===== config.mk =====
export PLATFORM = asap7
export DESIGN_NAME = ro_pair_sampler
export DESIGN_NICKNAME = d
export VERILOG_FILES = /design/src/rtl/ro_pair_sampler.sv
export SDC_FILE = /design/constraint.sdc
export NUM_CORES = 1
export LEC_CHECK = 0
export BUFFER_PORTS_ARGS = -buffer_cell BUFx2_ASAP7_75t_R
export CELL_PAD_IN_SITES_DETAIL_PLACEMENT = 0
export CELL_PAD_IN_SITES_GLOBAL_PLACEMENT = 2
export CORE_UTILIZATION = 36
export CORNER = WC
export CTS_BUF_LIST = BUFx8_ASAP7_75t_R
export CTS_CLUSTER_SIZE = 30
export DETAILED_ROUTE_END_ITERATION = 12
export PLACE_DENSITY_LB_ADDON = 0.15
export SLEW_MARGIN = 20
export SYNTH_ARGS = -nofsm -noshare
export SYNTH_HDL_FRONTEND = slang
export SYNTH_SLANG_ARGS = --single-unit

===== constraint.sdc =====
# times in ps, capacitances in fF
create_clock -name clk -period 696 [get_ports clk]
set_input_delay 104.4 -clock clk [delete_from_list [all_inputs] [get_ports clk]]
set_output_delay 104.4 -clock clk [all_outputs]
set_load 3 [all_outputs]

===== src/rtl/ro_pair_sampler.sv =====
// Ring-oscillator PUF pair sampler: selects two ROs in turn, counts edges over a window, emits resp.
// Optional RO_SAMPLER_TIE_FLAG_EN adds the registered tie output.
module ro_pair_sampler #(
    parameter int WINDOW = 1024,
    parameter int SETTLE = 4,
    parameter int CNT_W  = 16
) (
    input  logic             clk,
    input  logic             rst,
    input  logic             start,
    input  logic [2:0]       chal_a,
    input  logic [2:0]       chal_b,
    input  logic             mux_out,
    output logic [2:0]       scr_out,
    output logic             busy,
    output logic             done,
    output logic             resp,
    output logic [CNT_W-1:0] cnt_a,
    output logic [CNT_W-1:0] cnt_b
`ifdef RO_SAMPLER_TIE_FLAG_EN
    ,
    output logic             tie
`endif
);
    localparam int TW = $clog2(((WINDOW > SETTLE) ? WINDOW : SETTLE) + 1);
    localparam logic [TW-1:0]    SET_LAST = TW'(SETTLE - 1);
    localparam logic [TW-1:0]    WIN_LAST = TW'(WINDOW - 1);
    localparam logic [CNT_W-1:0] CNT_MAX  = '1;

    typedef enum logic [2:0] {IDLE, SETTLE_A, COUNT_A, SETTLE_B, COUNT_B, DONE} state_t;

    state_t           state_q, state_d;
    logic [TW-1:0]    tmr_q, tmr_d;
    logic             sync1_q, sync1_d, sync2_q, sync2_d, dly_q, dly_d;
    logic [2:0]       scr_q, scr_d, ch_b_q, ch_b_d;
    logic             busy_q, busy_d, done_q, done_d, resp_q, resp_d;
    logic [CNT_W-1:0] cnt_a_q, cnt_a_d, cnt_b_q, cnt_b_d;
    logic             rise;
`ifdef RO_SAMPLER_TIE_FLAG_EN
    logic             tie_q, tie_d;
`endif

    assign rise = sync2_q & ~dly_q;

    always_comb begin
        state_d = state_q;
        tmr_d   = tmr_q + 1'b1;
        sync1_d = mux_out;
        sync2_d = sync1_q;
        dly_d   = sync2_q;
        scr_d   = scr_q;
        ch_b_d  = ch_b_q;
        busy_d  = busy_q;
        done_d  = 1'b0;
        resp_d  = resp_q;
        cnt_a_d = cnt_a_q;
        cnt_b_d = cnt_b_q;
`ifdef RO_SAMPLER_TIE_FLAG_EN
        tie_d   = tie_q;
`endif
        case (state_q)
            IDLE, DONE: begin
                tmr_d   = '0;
                state_d = IDLE;
                if (start) begin
                    state_d = SETTLE_A;
                    scr_d   = chal_a;
                    ch_b_d  = chal_b;
                    cnt_a_d = '0;
                    cnt_b_d = '0;
                    busy_d  = 1'b1;
                end
            end
            SETTLE_A: if (tmr_q == SET_LAST) begin
                state_d = COUNT_A;
                tmr_d   = '0;
            end
            COUNT_A: begin
                if (rise && cnt_a_q != CNT_MAX) cnt_a_d = cnt_a_q + 1'b1;
                if (tmr_q == WIN_LAST) begin
                    state_d = SETTLE_B;
                    scr_d   = ch_b_q;
                    tmr_d   = '0;
                end
            end
            SETTLE_B: if (tmr_q == SET_LAST) begin
                state_d = COUNT_B;
                tmr_d   = '0;
            end
            COUNT_B: begin
                if (rise && cnt_b_q != CNT_MAX) cnt_b_d = cnt_b_q + 1'b1;
                if (tmr_q == WIN_LAST) begin
                    // compare against the final count, including this cycle's edge
                    state_d = DONE;
                    tmr_d   = '0;
                    busy_d  = 1'b0;
                    done_d  = 1'b1;
                    resp_d  = cnt_a_q > cnt_b_d;
`ifdef RO_SAMPLER_TIE_FLAG_EN
                    tie_d   = cnt_a_q == cnt_b_d;
`endif
                end
            end
            default: begin
                state_d = IDLE;
                tmr_d   = '0;
            end
        endcase
    end

    always_ff @(posedge clk or posedge rst) begin
        if (rst) begin
            state_q <= IDLE;
            tmr_q   <= '0;
            sync1_q <= 1'b0;
            sync2_q <= 1'b0;
            dly_q   <= 1'b0;
            scr_q   <= '0;
            ch_b_q  <= '0;
            busy_q  <= 1'b0;
            done_q  <= 1'b0;
            resp_q  <= 1'b0;
            cnt_a_q <= '0;
            cnt_b_q <= '0;
`ifdef RO_SAMPLER_TIE_FLAG_EN
            tie_q   <= 1'b0;
`endif
        end else begin
            state_q <= state_d;
            tmr_q   <= tmr_d;
            sync1_q <= sync1_d;
            sync2_q <= sync2_d;
            dly_q   <= dly_d;
            scr_q   <= scr_d;
            ch_b_q  <= ch_b_d;
            busy_q  <= busy_d;
            done_q  <= done_d;
            resp_q  <= resp_d;
            cnt_a_q <= cnt_a_d;
            cnt_b_q <= cnt_b_d;
`ifdef RO_SAMPLER_TIE_FLAG_EN
            tie_q   <= tie_d;
`endif
        end
    end

    assign scr_out = scr_q;
    assign busy    = busy_q;
    assign done    = done_q;
    assign resp    = resp_q;
    assign cnt_a   = cnt_a_q;
    assign cnt_b   = cnt_b_q;
`ifdef RO_SAMPLER_TIE_FLAG_EN
    assign tie     = tie_q;
`endif
endmodule

Word-level counts from Yosys, hierarchy flattened
Index checks and enable logic that the tools add are counted.

operators by class
  add/sub/neg operators = 3
  $lt $le $gt $ge = 1
  eq/ne operators = 15
  multiplexer cells = 23
  bitwise logic cells = 2
  reductions and logical operators = 15

operators with widths
  kind                                                                     count
  16-bit two-way mux                                                       4
  16-bit case mux with 2 select lines                                      2
  16-bit by 1-bit adder with 16-bit output, second input constant          2
  16-bit != test, second input constant                                    2
  11-bit two-way mux                                                       2
  11-bit case mux with 2 select lines                                      1
  3-bit two-way mux                                                        6
  16-bit > comparator                                                      1
  3-bit case mux with 5 select lines                                       1
  2-bit != test, second input constant                                     6
  11-bit by 1-bit adder with 11-bit output, second input constant          1
  11-bit by 10-bit equality test with 1-bit output, second input constant  1
  11-bit by 2-bit equality test with 1-bit output, second input constant   1
  3-bit AND reduction                                                      3
  3-bit by 2-bit equality test with 1-bit output, second input constant    2
  3-bit equality test, second input constant                               2
  3-bit case mux with 2 select lines                                       1
  2-bit AND reduction                                                      3
  2-bit OR reduction                                                       3
  1-bit two-way mux                                                        5
  4-bit AND reduction                                                      1
  2-bit nonzero test                                                       2
  3-bit by 1-bit equality test with 1-bit output, second input constant    1
  3-bit logical NOT                                                        1
  other kinds (4)                                                          5

word-level totals
  bits in registers = 58
  input bits = 10
  output and inout port bits = 38
  logic and storage cells = 71

Longest topological paths before layout
Gate-level depths: netlist of run 1.

  depth after elaboration = 6
  mapped depth = 11
  gate-level depth less buffers = 9

Least setup slack after synthesis of run 1
No wires, ideal clock.

  path kind = flip-flop to flip-flop
  from = register cnt_a_q[2] (netlist: cnt_a[2])
  to = register cnt_a_q[11] (netlist: cnt_a[11])
  library setup time = 34.6 ps
  arrival time = 668.6 ps
  data required time = 661.4 ps
  setup slack = -7.2 ps
  cell stages (with the launch flop) = 11
  path buffers = 2
  period minus slack after synthesis = 703.2 ps
  cell sequence = DFFASRHQNx1 > BUFx3 > OR4x1 > OR5x1 > OR5x1 > OR4x1 > OA211x2 > NOR2x2 > BUFx4f > AO21x1 > OA21x2

between the ends
  longest elaborated chain between the ends = 4
  elaborated cells on any way between the ends = 7
  classes of those cells = 1 x add/sub; 2 x eq/ne; 2 x mux; 2 x reduce/logical

ends and longest elaborated chain
  element                                                                                           line  text
  start: declaration                                                                                37    logic [CNT_W-1:0] cnt_a_q, cnt_a_d, cnt_b_q, cnt_b_d;
  start signal: assignment                                                                          139   cnt_a_q <= cnt_a_d;
  parallel branches: the longest is 4 deep, another holds 16-bit by 1-bit adder with 16-bit output  -

Parallel ways; which one is timed is not known. The select of a mux whose other input is x is not followed.
A chain may end at the register's enable or synchronous reset.

Final worst setup path of run 1
  from = register cnt_b_q[8] (netlist: cnt_b[8])
  to = register resp_q (netlist: resp)

between the ends
  longest elaborated chain between the ends = 5
  elaborated cells on any way between the ends = 6
  classes of those cells = 1 x add/sub; 1 x order compare; 1 x eq/ne; 2 x mux; 1 x reduce/logical

ends and longest elaborated chain
  element                                                                                           line  text
  start: declaration                                                                                37
  start signal: assignment                                                                          140   cnt_b_q <= cnt_b_d;
  parallel branches: the longest is 2 deep, another holds 16-bit by 1-bit adder with 16-bit output  -
  16-bit two-way mux (*)                                                                            91    if (rise && cnt_b_q != CNT_MAX) cnt_b_d = cnt_b_q + 1'b1;
  16-bit two-way mux (*)                                                                            61    case (state_q)
  16-bit > comparator (*)                                                                           98    resp_d = cnt_a_q > cnt_b_d;
  end signal: assignment                                                                            138   resp_q <= resp_d;
  end: declaration                                                                                  36    logic busy_q, busy_d, done_q, done_d, resp_q, resp_d;

Mark *: on every way between the ends. The select of a mux whose other input is x is not followed.

==> results.json, run 1 <==
{
  "place.gp.congestion": 0.5552,
  "ir_worst_vdd_mv": 1.123,
  "cts_tree": "done",
  "final_nets": 573,
  "netlist_area_sq_um": 58.92,
  "cts_num_sinks": 58,
  "grt_pass1_wl_um": 2200,
  "worst_pin_slew_ps": 210.9,
  "clk_path_buf_depth": 2,
  "synth_ff_type": "DFFASRHQNx1",
  "synthToLayoutAreaGrowth_pct": 18.39,
  "post-route-period-util": 0.9430,
  "report.final.setup_viol": 0,
  "vias_per_cell": 7.056,
  "drtPass1Iterations": 4,
  "dieArea_sq_um": 218.8,
  "crit_path_start_kind": "flop",
  "start_util": 0.3643,
  "die_x_um": 14.79,
  "switching_share": 0.3874,
  "place_inst": 646,
  "slew_viol_final": 0,
  "fmax_mhz": 1524,
  "io_pins": 48,
  "fin_skew_ps": 4.368,
  "p_int_uw": 177.4,
  "vias": 4664,
  "place_ws_ps": 40.56,
  "ctsResizeCount": 0,
  "seqPwrFrac": 0.272,
  "synth-async-reset-ratio": 1.000,
  "fin_total_pwr_uw": 290.9,
  "worst_slew_margin_rel": 0.3409,
  "cp_data_required_time_ps": 740,
  "clock-root-buffer": "BUFx8",
  "grt-ovfl-total": 0,
  "period_needed_ps": 656.3,
  "syn_area_per_cell_sq_um": 0.1312,
  "place_hpwl_um": 1098,
  "crit_slowest_cell": "DFFASRHQNx1",
  "maxCapViolCount": 0,
  "clkPwrFrac": 0.259,
  "wire_per_inst_um": 2.165,
  "holdCritPathClass": "in -> reg",
  "final_cells": 661,
  "powerDensity_nw_per_um2": 4170,
  "path_cells": "OR4x1 > OR3x1 > AO22x1 > AO21x1 > OR4x1 > AOI22x1 > AND5x1 > OR4x1 > AO22x1",
  "numCtsBuffers": 9,
  "drcViolationCount": 0,
  "rows": 47,
  "setup.worst_path.end_class": "flop",
  "yosys_warnings": 1,
  "postCtsSetupRepairBufs": 0,
  "postLayoutCoreUtil": 0.4313,
  "antenna-diode-count": 0,
  "clkTransAtPathRegs_ps": 20,
  "regToRegSetupSlack_ps": 40,
  "hold_viol_final": 0,
  "grt_pass1_vias": 4189,
  "power.leakage_nw": 813.7,
  "path_class": "reg -> reg",
  "htreeDepth": 3,
  "status": "complete, no violations",
  "routed_wl_um": 1431,
  "synth.distinct_cells": 37,
  "finalSetupTns_ps": 0,
  "max_stage_delay_ps": 110,
  "drive_above_1_share": 0.3192,
  "fp.dieH_um": 14.79,
  "fin_hold_ws_ps": 30.49,
  "place_area_sq_um": 67.48,
  "pwr-share-comb": 0.469,
  "fillCellCount": 899,
  "core_area_sq_um": 161.7,
  "drt_iter0_drc": 85,
  "stdcell_area_sq_um": 69.75,
  "io_buffers": 47,
  "grt.total_usage": 0.08257,
  "hold_buffers": 0,
  "crit_fanout": 10,
  "cp_common_cell": "OR4x1",
  "arrival_ps": 700,
  "switchingPower_uw": 112.7,
  "rsz0062_at_grt": "no",
  "ys_seq_area_frac": 0.3732,
  "ant_nets": 0,
  "clkLatencyLatePin_ps": 75,
  "syn_inst": 449,
  "grt_max_degree": 41,
  "setup_ws_ps": 39.66,
  "ys_ff_latch": 58
}
-- logic make-up after synthesis --
group | count (synthesis) | share of synthesized area
AOI/OAI and AO/OA | 127 | 0.2316
other | 1 | 0.0007424
xor gates and xnor gates | 21 | 0.05716
adders and majority gates | 4 | 0.008909
DFF | 58 | 0.3732
and+or+nand+nor | 157 | 0.2524
buffers and inverters | 81 | 0.07597
-- flip-flops by register name, indices dropped and copies added, names as in the netlist --
name / cells
scr_out: 3
sync1_q: 1
dly_d: 1
cnt_b: 16
busy: 1
state_q: 3
ch_b_q: 3
cnt_a: 16
tmr_q: 11
dly_q: 1
done: 1
resp: 1
-- layer usage --
metal / vias up / GRT usage / wire length, um
M1: 1731 / - / -
M2: 2678 / 0.1840 / 573
M3: 218 / 0.1709 / 720
M4: 37 / 0.02510 / 106
M5: 0 / 0.02056 / 30
M6: 0 / 0 / 0
M7: - / 0 / 0
-- final cells by class --
type	instances	area [sq um]	area share
clock inverters	3	0.1750	0.002508
well taps	94	2.741	0.03930
tie cells	58	2.537	0.03637
clock buffers	12	2.100	0.03010
repair buffers	76	5.540	0.07943
flip-flops and latches	58	21.99	0.3152
inverters	51	2.260	0.03240
multi-input cells	309	32.41	0.4647
-- worst paths after layout --
kind / startpoint / end / depth (start not counted)
hold reg to reg: sync1_q$_DFF_PP0_ / dly_d$_DFF_PP0_ / 1
setup / recovery: cnt_b[8]$_DFFE_PP0P_ / resp$_DFFE_PP0P_ / 9
hold / removal: mux_out / sync1_q$_DFF_PP0_ / 1
min in group asynchronous: rst / ch_b_q[2]$_DFFE_PP0P_ / 2
max in group asynchronous: rst / dly_q$_DFF_PP0_ / 3
setup reg to reg: cnt_b[8]$_DFFE_PP0P_ / resp$_DFFE_PP0P_ / 9
-- worst max-delay path: cells and delay by family (launching register included) --
| family | cells | cell delay [ps] |
|---|---|---|
| and+or+nand+nor | 5 | 336 |
| AOI/OAI and AO/OA | 4 | 177 |
| DFF | 1 | 110 |
-- power groups by stage --
stage | clock network, mW | registers, mW | logic (mW)
floorplan | 0 | 0.0774 | 0.118
global placement | 0 | 0.0802 | 0.137
detailed placement | 0 | 0.0801 | 0.137
CTS | 0.0766 | 0.0791 | 0.137
global route | 0.0799 | 0.0800 | 0.144
finish | 0.0754 | 0.0790 | 0.136
-- synthesized netlist by cell type, drive strengths merged (2+ instances only) --
master	n	area (sq um)
BUF	30	2.245
AND5	4	0.4666
OR3	19	1.662
AND3	20	1.750
OA21	27	2.756
NOR3	3	0.4811
OA211	5	0.5832
INV	51	2.231
NOR2	22	1.983
AO221	2	0.2916
AND2	13	1.137
DFFASRHQN	58	21.99
OAI21	25	2.916
OR2	14	1.225
OR5	10	1.166
MAJ	4	0.5249
AO21	49	4.287
AO22	5	0.6561
XNOR2	16	2.566
OR4	17	1.735
AO31	2	0.4666
XOR2	5	0.8019
AND4	9	0.9185
AOI21	5	0.5832
NAND2	25	2.187
-- layout by cell type (no fill, tap or decap), types with 17 or more instances in the layout --
master / n
AND3x1: 20
AO21x1: 49
BUFx2: 76
DFFASRHQNx1: 58
INVx1: 51
NAND2x1: 25
NOR2x1: 21
OA21x2: 27
OAI21x1: 25
OR3x1: 19
OR4x1: 17
TIEHIx1: 58
Power figures use the tool's default switching activity.
==> run 2: changes to the inputs <==
--- a/config.mk
+++ b/config.mk
@@ -5,6 +5,7 @@
 export SDC_FILE = /design/constraint.sdc
 export NUM_CORES = 1
 export LEC_CHECK = 0
+export ABC_CLOCK_PERIOD_IN_PS = 696
 export BUFFER_PORTS_ARGS = -buffer_cell BUFx2_ASAP7_75t_R
 export CELL_PAD_IN_SITES_DETAIL_PLACEMENT = 0
 export CELL_PAD_IN_SITES_GLOBAL_PLACEMENT = 2
@@ -13,7 +14,7 @@
 export CTS_BUF_LIST = BUFx8_ASAP7_75t_R
 export CTS_CLUSTER_SIZE = 30
 export DETAILED_ROUTE_END_ITERATION = 12
-export PLACE_DENSITY_LB_ADDON = 0.15
+export PLACE_DENSITY = 0.84
 export SLEW_MARGIN = 20
 export SYNTH_ARGS = -nofsm -noshare
 export SYNTH_HDL_FRONTEND = slang
==> results.json, run 2 (same netlist as run 1, synthesis figures left out) <==
{
  "timing.rr.start": "cnt_b[8]$_DFFE_PP0P_",
  "dieArea_sq_um": 218.8,
  "cts_num_sinks": 58,
  "routed_wl_um": 1386,
  "place_hpwl_um": 1065,
  "drt_iter0_drc": 103,
  "drcViolationCount": 0,
  "place.gp.congestion": 0.5881,
  "fmax_mhz": 1505,
  "final_common_cell": "BUFx2",
  "antenna-diode-count": 0,
  "crit_start": "cnt_b[8]$_DFFE_PP0P_",
  "ctsResizeCount": 0,
  "wire_per_inst_um": 2.097,
  "post-route-period-util": 0.9544,
  "report.final.setup_viol": 0,
  "grt.total_usage": 0.07965,
  "crit_path_end": "resp$_DFFE_PP0P_",
  "rows": 47,
  "core_area_sq_um": 161.7,
  "place_inst": 645,
  "setup.worst_path.end_class": "flop",
  "htreeDepth": 3,
  "hold_buffers": 0,
  "numCtsBuffers": 9,
  "powerDensity_nw_per_um2": 4115,
  "io_buffers": 47,
  "path_class": "reg -> reg",
  "cts_tree": "done",
  "worstHoldStart": "mux_out",
  "fin_skew_ps": 5.188,
  "fin_total_pwr_uw": 286.2,
  "fp.dieH_um": 14.79,
  "synthToLayoutAreaGrowth_pct": 18.04,
  "slew_viol_final": 0,
  "grt_pass1_vias": 4225,
  "place_ws_ps": 42.18,
  "status": "complete, no violations",
  "final_cell_mix": "75 x BUFx2, 58 x DFFASRHQNx1, 58 x TIEHIx1",
  "worst_slew_margin_rel": 0.4145,
  "vias": 4711,
  "r2r_cells": 9,
  "postCtsSetupRepairBufs": 0,
  "cp_data_required_time_ps": 740,
  "die_x_um": 14.79,
  "setup_ws_ps": 31.73,
  "grt-ovfl-total": 0,
  "regToRegSetupSlack_ps": 32,
  "crit_path_start_kind": "flop",
  "clock-root-buffer": "BUFx8",
  "place_area_sq_um": 67.40,
  "stdcell_area_sq_um": 69.55,
  "maxCapViolCount": 0,
  "rsz0062_at_grt": "no",
  "arrival_ps": 708,
  "ant_nets": 0,
  "rr_endpoint": "resp$_DFFE_PP0P_",
  "period_needed_ps": 664.3,
  "io_pins": 48,
  "hold_viol_final": 0,
  "finalSetupTns_ps": 0,
  "grt_max_degree": 38,
  "vias_per_cell": 7.127,
  "final_nets": 572,
  "power.leakage_nw": 808.0,
  "drive_above_1_share": 0.3192,
  "clkTransAtPathRegs_ps": 21,
  "clk_path_buf_depth": 2,
  "drtPass1Iterations": 4,
  "grt_pass1_wl_um": 2145,
  "crit_fanout": 10,
  "holdCritPathClass": "in -> reg",
  "worst_pin_slew_ps": 187.4,
  "final_cells": 661,
  "ir_worst_vdd_mv": 1.270,
  "start_util": 0.3643,
  "clkLatencyLatePin_ps": 77
}
[run 2: cell types whose count changed in the layout (fill, tap and decap cells not counted)]
cell   before  now
INVx3       2    1
INVx4       0    2
BUFx2      76   75
BUFx8      12   10
INVx2       1    3
[run 2: worst min path at each step]
stage | to | slack (ps) | cells after the start
after CTS | sync1_q$_DFF_PP0_ | 28 | 1
after floorplan | dly_d$_DFF_PP0_ | 67 | 1
after global placement | dly_d$_DFF_PP0_ | 68 | 1
final | sync1_q$_DFF_PP0_ | 30 | 1
after detailed placement | dly_d$_DFF_PP0_ | 68 | 1
after global routing | sync1_q$_DFF_PP0_ | 25 | 1
[run 2: cell type report]
type / instances / area, sq um
Clock buffer: 10 / 1.750
Clock inverter: 6 / 0.3937
Fill cell: 847 / 92.17
Inverter: 51 / 2.260
Multi-Input combinational cell: 309 / 32.41
Sequential cell: 58 / 21.99
Tap cell: 94 / 2.741
Tie cell: 58 / 2.537
Timing Repair Buffer: 75 / 5.468
[run 2: critical path, cell delays in order, from the launching register on]
cell and delay (ps):
DFFASRHQNx1 112, OR4x1 88, OR3x1 100, AO22x1 81, AO21x1 41, OR4x1 61, AOI22x1 28, AND5x1 63
OR4x1 25, AO22x1 31
[run 2: per-layer routing]
metal,GRT usage,vias to the layer above,wire (um)
M1,-,1730,-
M2,0.1812,2665,551
M3,0.1586,286,670
M4,0.02362,30,131
M5,0.02498,0,32
M6,0,0,0
M7,0,-,0
[run 2: power breakdown]
group | switching [mW] | internal (mW) | total, mW
clock | 0.0305 | 0.0401 | 0.0707
combinational | 0.0734 | 0.0621 | 0.136
sequential | 0.0103 | 0.0689 | 0.0793
[run 2: metrics by stage]
stage               hold WS (ps)  utilization
floorplan                  67.23            -
global placement           68.10       0.4168
detailed placement         68.18       0.4168
CTS                        27.55       0.4300
global route               24.60       0.4300
finish                     29.56       0.4300
==> run 3: changes to the inputs <==
--- a/config.mk
+++ b/config.mk
@@ -9,11 +9,13 @@
 export BUFFER_PORTS_ARGS = -buffer_cell BUFx2_ASAP7_75t_R
 export CELL_PAD_IN_SITES_DETAIL_PLACEMENT = 0
 export CELL_PAD_IN_SITES_GLOBAL_PLACEMENT = 2
+export CORE_ASPECT_RATIO = 0.6
 export CORE_UTILIZATION = 36
 export CORNER = WC
 export CTS_BUF_LIST = BUFx8_ASAP7_75t_R
 export CTS_CLUSTER_SIZE = 30
 export DETAILED_ROUTE_END_ITERATION = 12
+export GPL_TIMING_DRIVEN = 0
 export PLACE_DENSITY = 0.84
 export SLEW_MARGIN = 20
 export SYNTH_ARGS = -nofsm -noshare
==> results.json, run 3 (same netlist as run 1, synthesis figures left out) <==
{
  "arrival_ps": 723,
  "crit_start": "cnt_b[3]$_DFFE_PP0P_",
  "grt_max_degree": 29,
  "worst_pin_slew_ps": 100.6,
  "grt_pass1_wl_um": 2195,
  "worst_slew_margin_rel": 0.6857,
  "fin_total_pwr_uw": 296.7,
  "place.gp.congestion": 0.5539,
  "routed_wl_um": 1444,
  "rows": 36,
  "start_util": 0.3680,
  "io_pins": 48,
  "ir_worst_vdd_mv": 1.770,
  "fp.dieH_um": 11.91,
  "cts_num_sinks": 58,
  "power.leakage_nw": 852.4,
  "grt-ovfl-total": 0,
  "clock-root-buffer": "BUFx8",
  "fin_hold_ws_ps": 29.12,
  "fillCellCount": 850,
  "holdCritPathClass": "in -> reg",
  "synthToLayoutAreaGrowth_pct": 20.27,
  "maxCapViolCount": 0,
  "hold_depth": 1,
  "hold_viol_final": 0,
  "grt.total_usage": 0.08025,
  "timing.rr.start": "cnt_b[3]$_DFFE_PP0P_",
  "ant_nets": 0,
  "rr_endpoint": "resp$_DFFE_PP0P_",
  "slew_viol_final": 0,
  "post-route-period-util": 0.9707,
  "final_cells": 657,
  "cp_data_required_time_ps": 743,
  "path_class": "reg -> reg",
  "vias": 4830,
  "r2r_cells": 10,
  "wire_per_inst_um": 2.198,
  "final_cell_mix": "86 x BUFx2, 58 x DFFASRHQNx1, 58 x TIEHIx1",
  "setup.worst_path.end_class": "flop",
  "period_needed_ps": 675.6,
  "clkTransAtPathRegs_ps": 24,
  "regToRegSetupSlack_ps": 20,
  "dieArea_sq_um": 220.5,
  "final_common_cell": "BUFx2",
  "final_nets": 590,
  "worstHoldStart": "mux_out",
  "io_buffers": 47,
  "place_hpwl_um": 1096,
  "crit_fanout": 8,
  "hold_end": "sync1_q$_DFF_PP0_",
  "drtPass1Iterations": 4,
  "die_x_um": 18.52,
  "cts_tree": "done",
  "drive_above_1_share": 0.3419,
  "seqCellArea_sq_um": 21.99,
  "drcViolationCount": 0,
  "multi_input_area_sq_um": 32.41,
  "rsz0062_at_grt": "no",
  "numCtsBuffers": 9,
  "drt_iter0_drc": 118,
  "finalSetupTns_ps": 0,
  "report.final.setup_viol": 0,
  "antenna-diode-count": 0,
  "status": "complete, no violations",
  "place_inst": 627,
  "fmax_mhz": 1480,
  "htreeDepth": 3,
  "clkLatencyLatePin_ps": 77,
  "vias_per_cell": 7.352,
  "fin_skew_ps": 4.667,
  "clk_path_buf_depth": 2,
  "grt_pass1_vias": 4080,
  "crit_path_start_kind": "flop",
  "core_area_sq_um": 160.1,
  "powerDensity_nw_per_um2": 4187
}
run 3: cell count changes in the layout (fill, tap and decap cells not counted), moves of 3 or more:
cell	previous run	this run
INVx2	3	0
INVx5	0	3
BUFx3	0	4
BUFx2	75	86
run 3: layer usage:
layer	up-vias	track usage	wire, um
M3	307	0.1274	583
M4	25	0.02864	147
M6	0	0	0
M2	2732	0.2249	689
M7	-	0	0
M5	0	0.01397	24
M1	1766	-	-
run 3: area by class of cell:
cell class	instances	share of cell area
Timing Repair Buffer	63	0.07099
Buffer	30	0.03230
Clock buffer	9	0.02222
Sequential cell	58	0.3103
Multi-Input combinational cell	309	0.4574
Tap cell	72	0.02963
Tie cell	58	0.03580
Clock inverter	7	0.009259
Inverter	51	0.03210
run 3: critical path, stage by stage (launching register included):
cell and delay, ps:
DFFASRHQNx1 87, BUFx3 44, OR5x1 84, OR5x1 83, OR5x1 78, XNOR2x2 50
XNOR2x2 49, AND4x1 53, AND5x1 59, OR4x1 25, AO22x1 34
run 3: where the power goes:
group / internal (mW) / switching [mW] / leakage, nW
registers: 0.0688 / 0.00853 / 115
clock network: 0.0388 / 0.0360 / 40.7
logic: 0.0660 / 0.0777 / 697
total: 0.174 / 0.122 / 852
run 3: per-stage QoR:
| step | utilization | setup slack [ps] | cell area [sq um] |
|---|---|---|---|
| floorplan | - | 3.374 | 61.41 |
| global placement | 0.4181 | -62.74 | 66.94 |
| detailed placement | 0.4220 | -60.87 | 67.56 |
| CTS | 0.4378 | 6.431 | 70.09 |
| global route | 0.4426 | 0.1863 | 70.86 |
| finish | 0.4426 | 20.38 | 70.86 |
run 3: how the worst max path moves through the flow:
stage	to	slack [ps]	cells after the start
5_1_grt	resp$_DFFE_PP0P_	0.2	10
2_1_floorplan	cnt_a[11]$_DFFE_PP0P_	3	10
3_3_place_gp	cnt_a[12]$_DFFE_PP0P_	-63	10
4_1_cts	cnt_a[9]$_DFFE_PP0P_	6	10
6_report	resp$_DFFE_PP0P_	20	10
3_5_place_dp	cnt_a[12]$_DFFE_PP0P_	-61	10
run 3: timing repair:
action	4_1_cts	5_1_grt
endpoints found under the hold margin	0	0
setup buffers	4	10
gates resized for setup	0	3
cloned	0	0
hold buffers	0	0
pin swaps	5	4
setup endpoints to repair	17	9
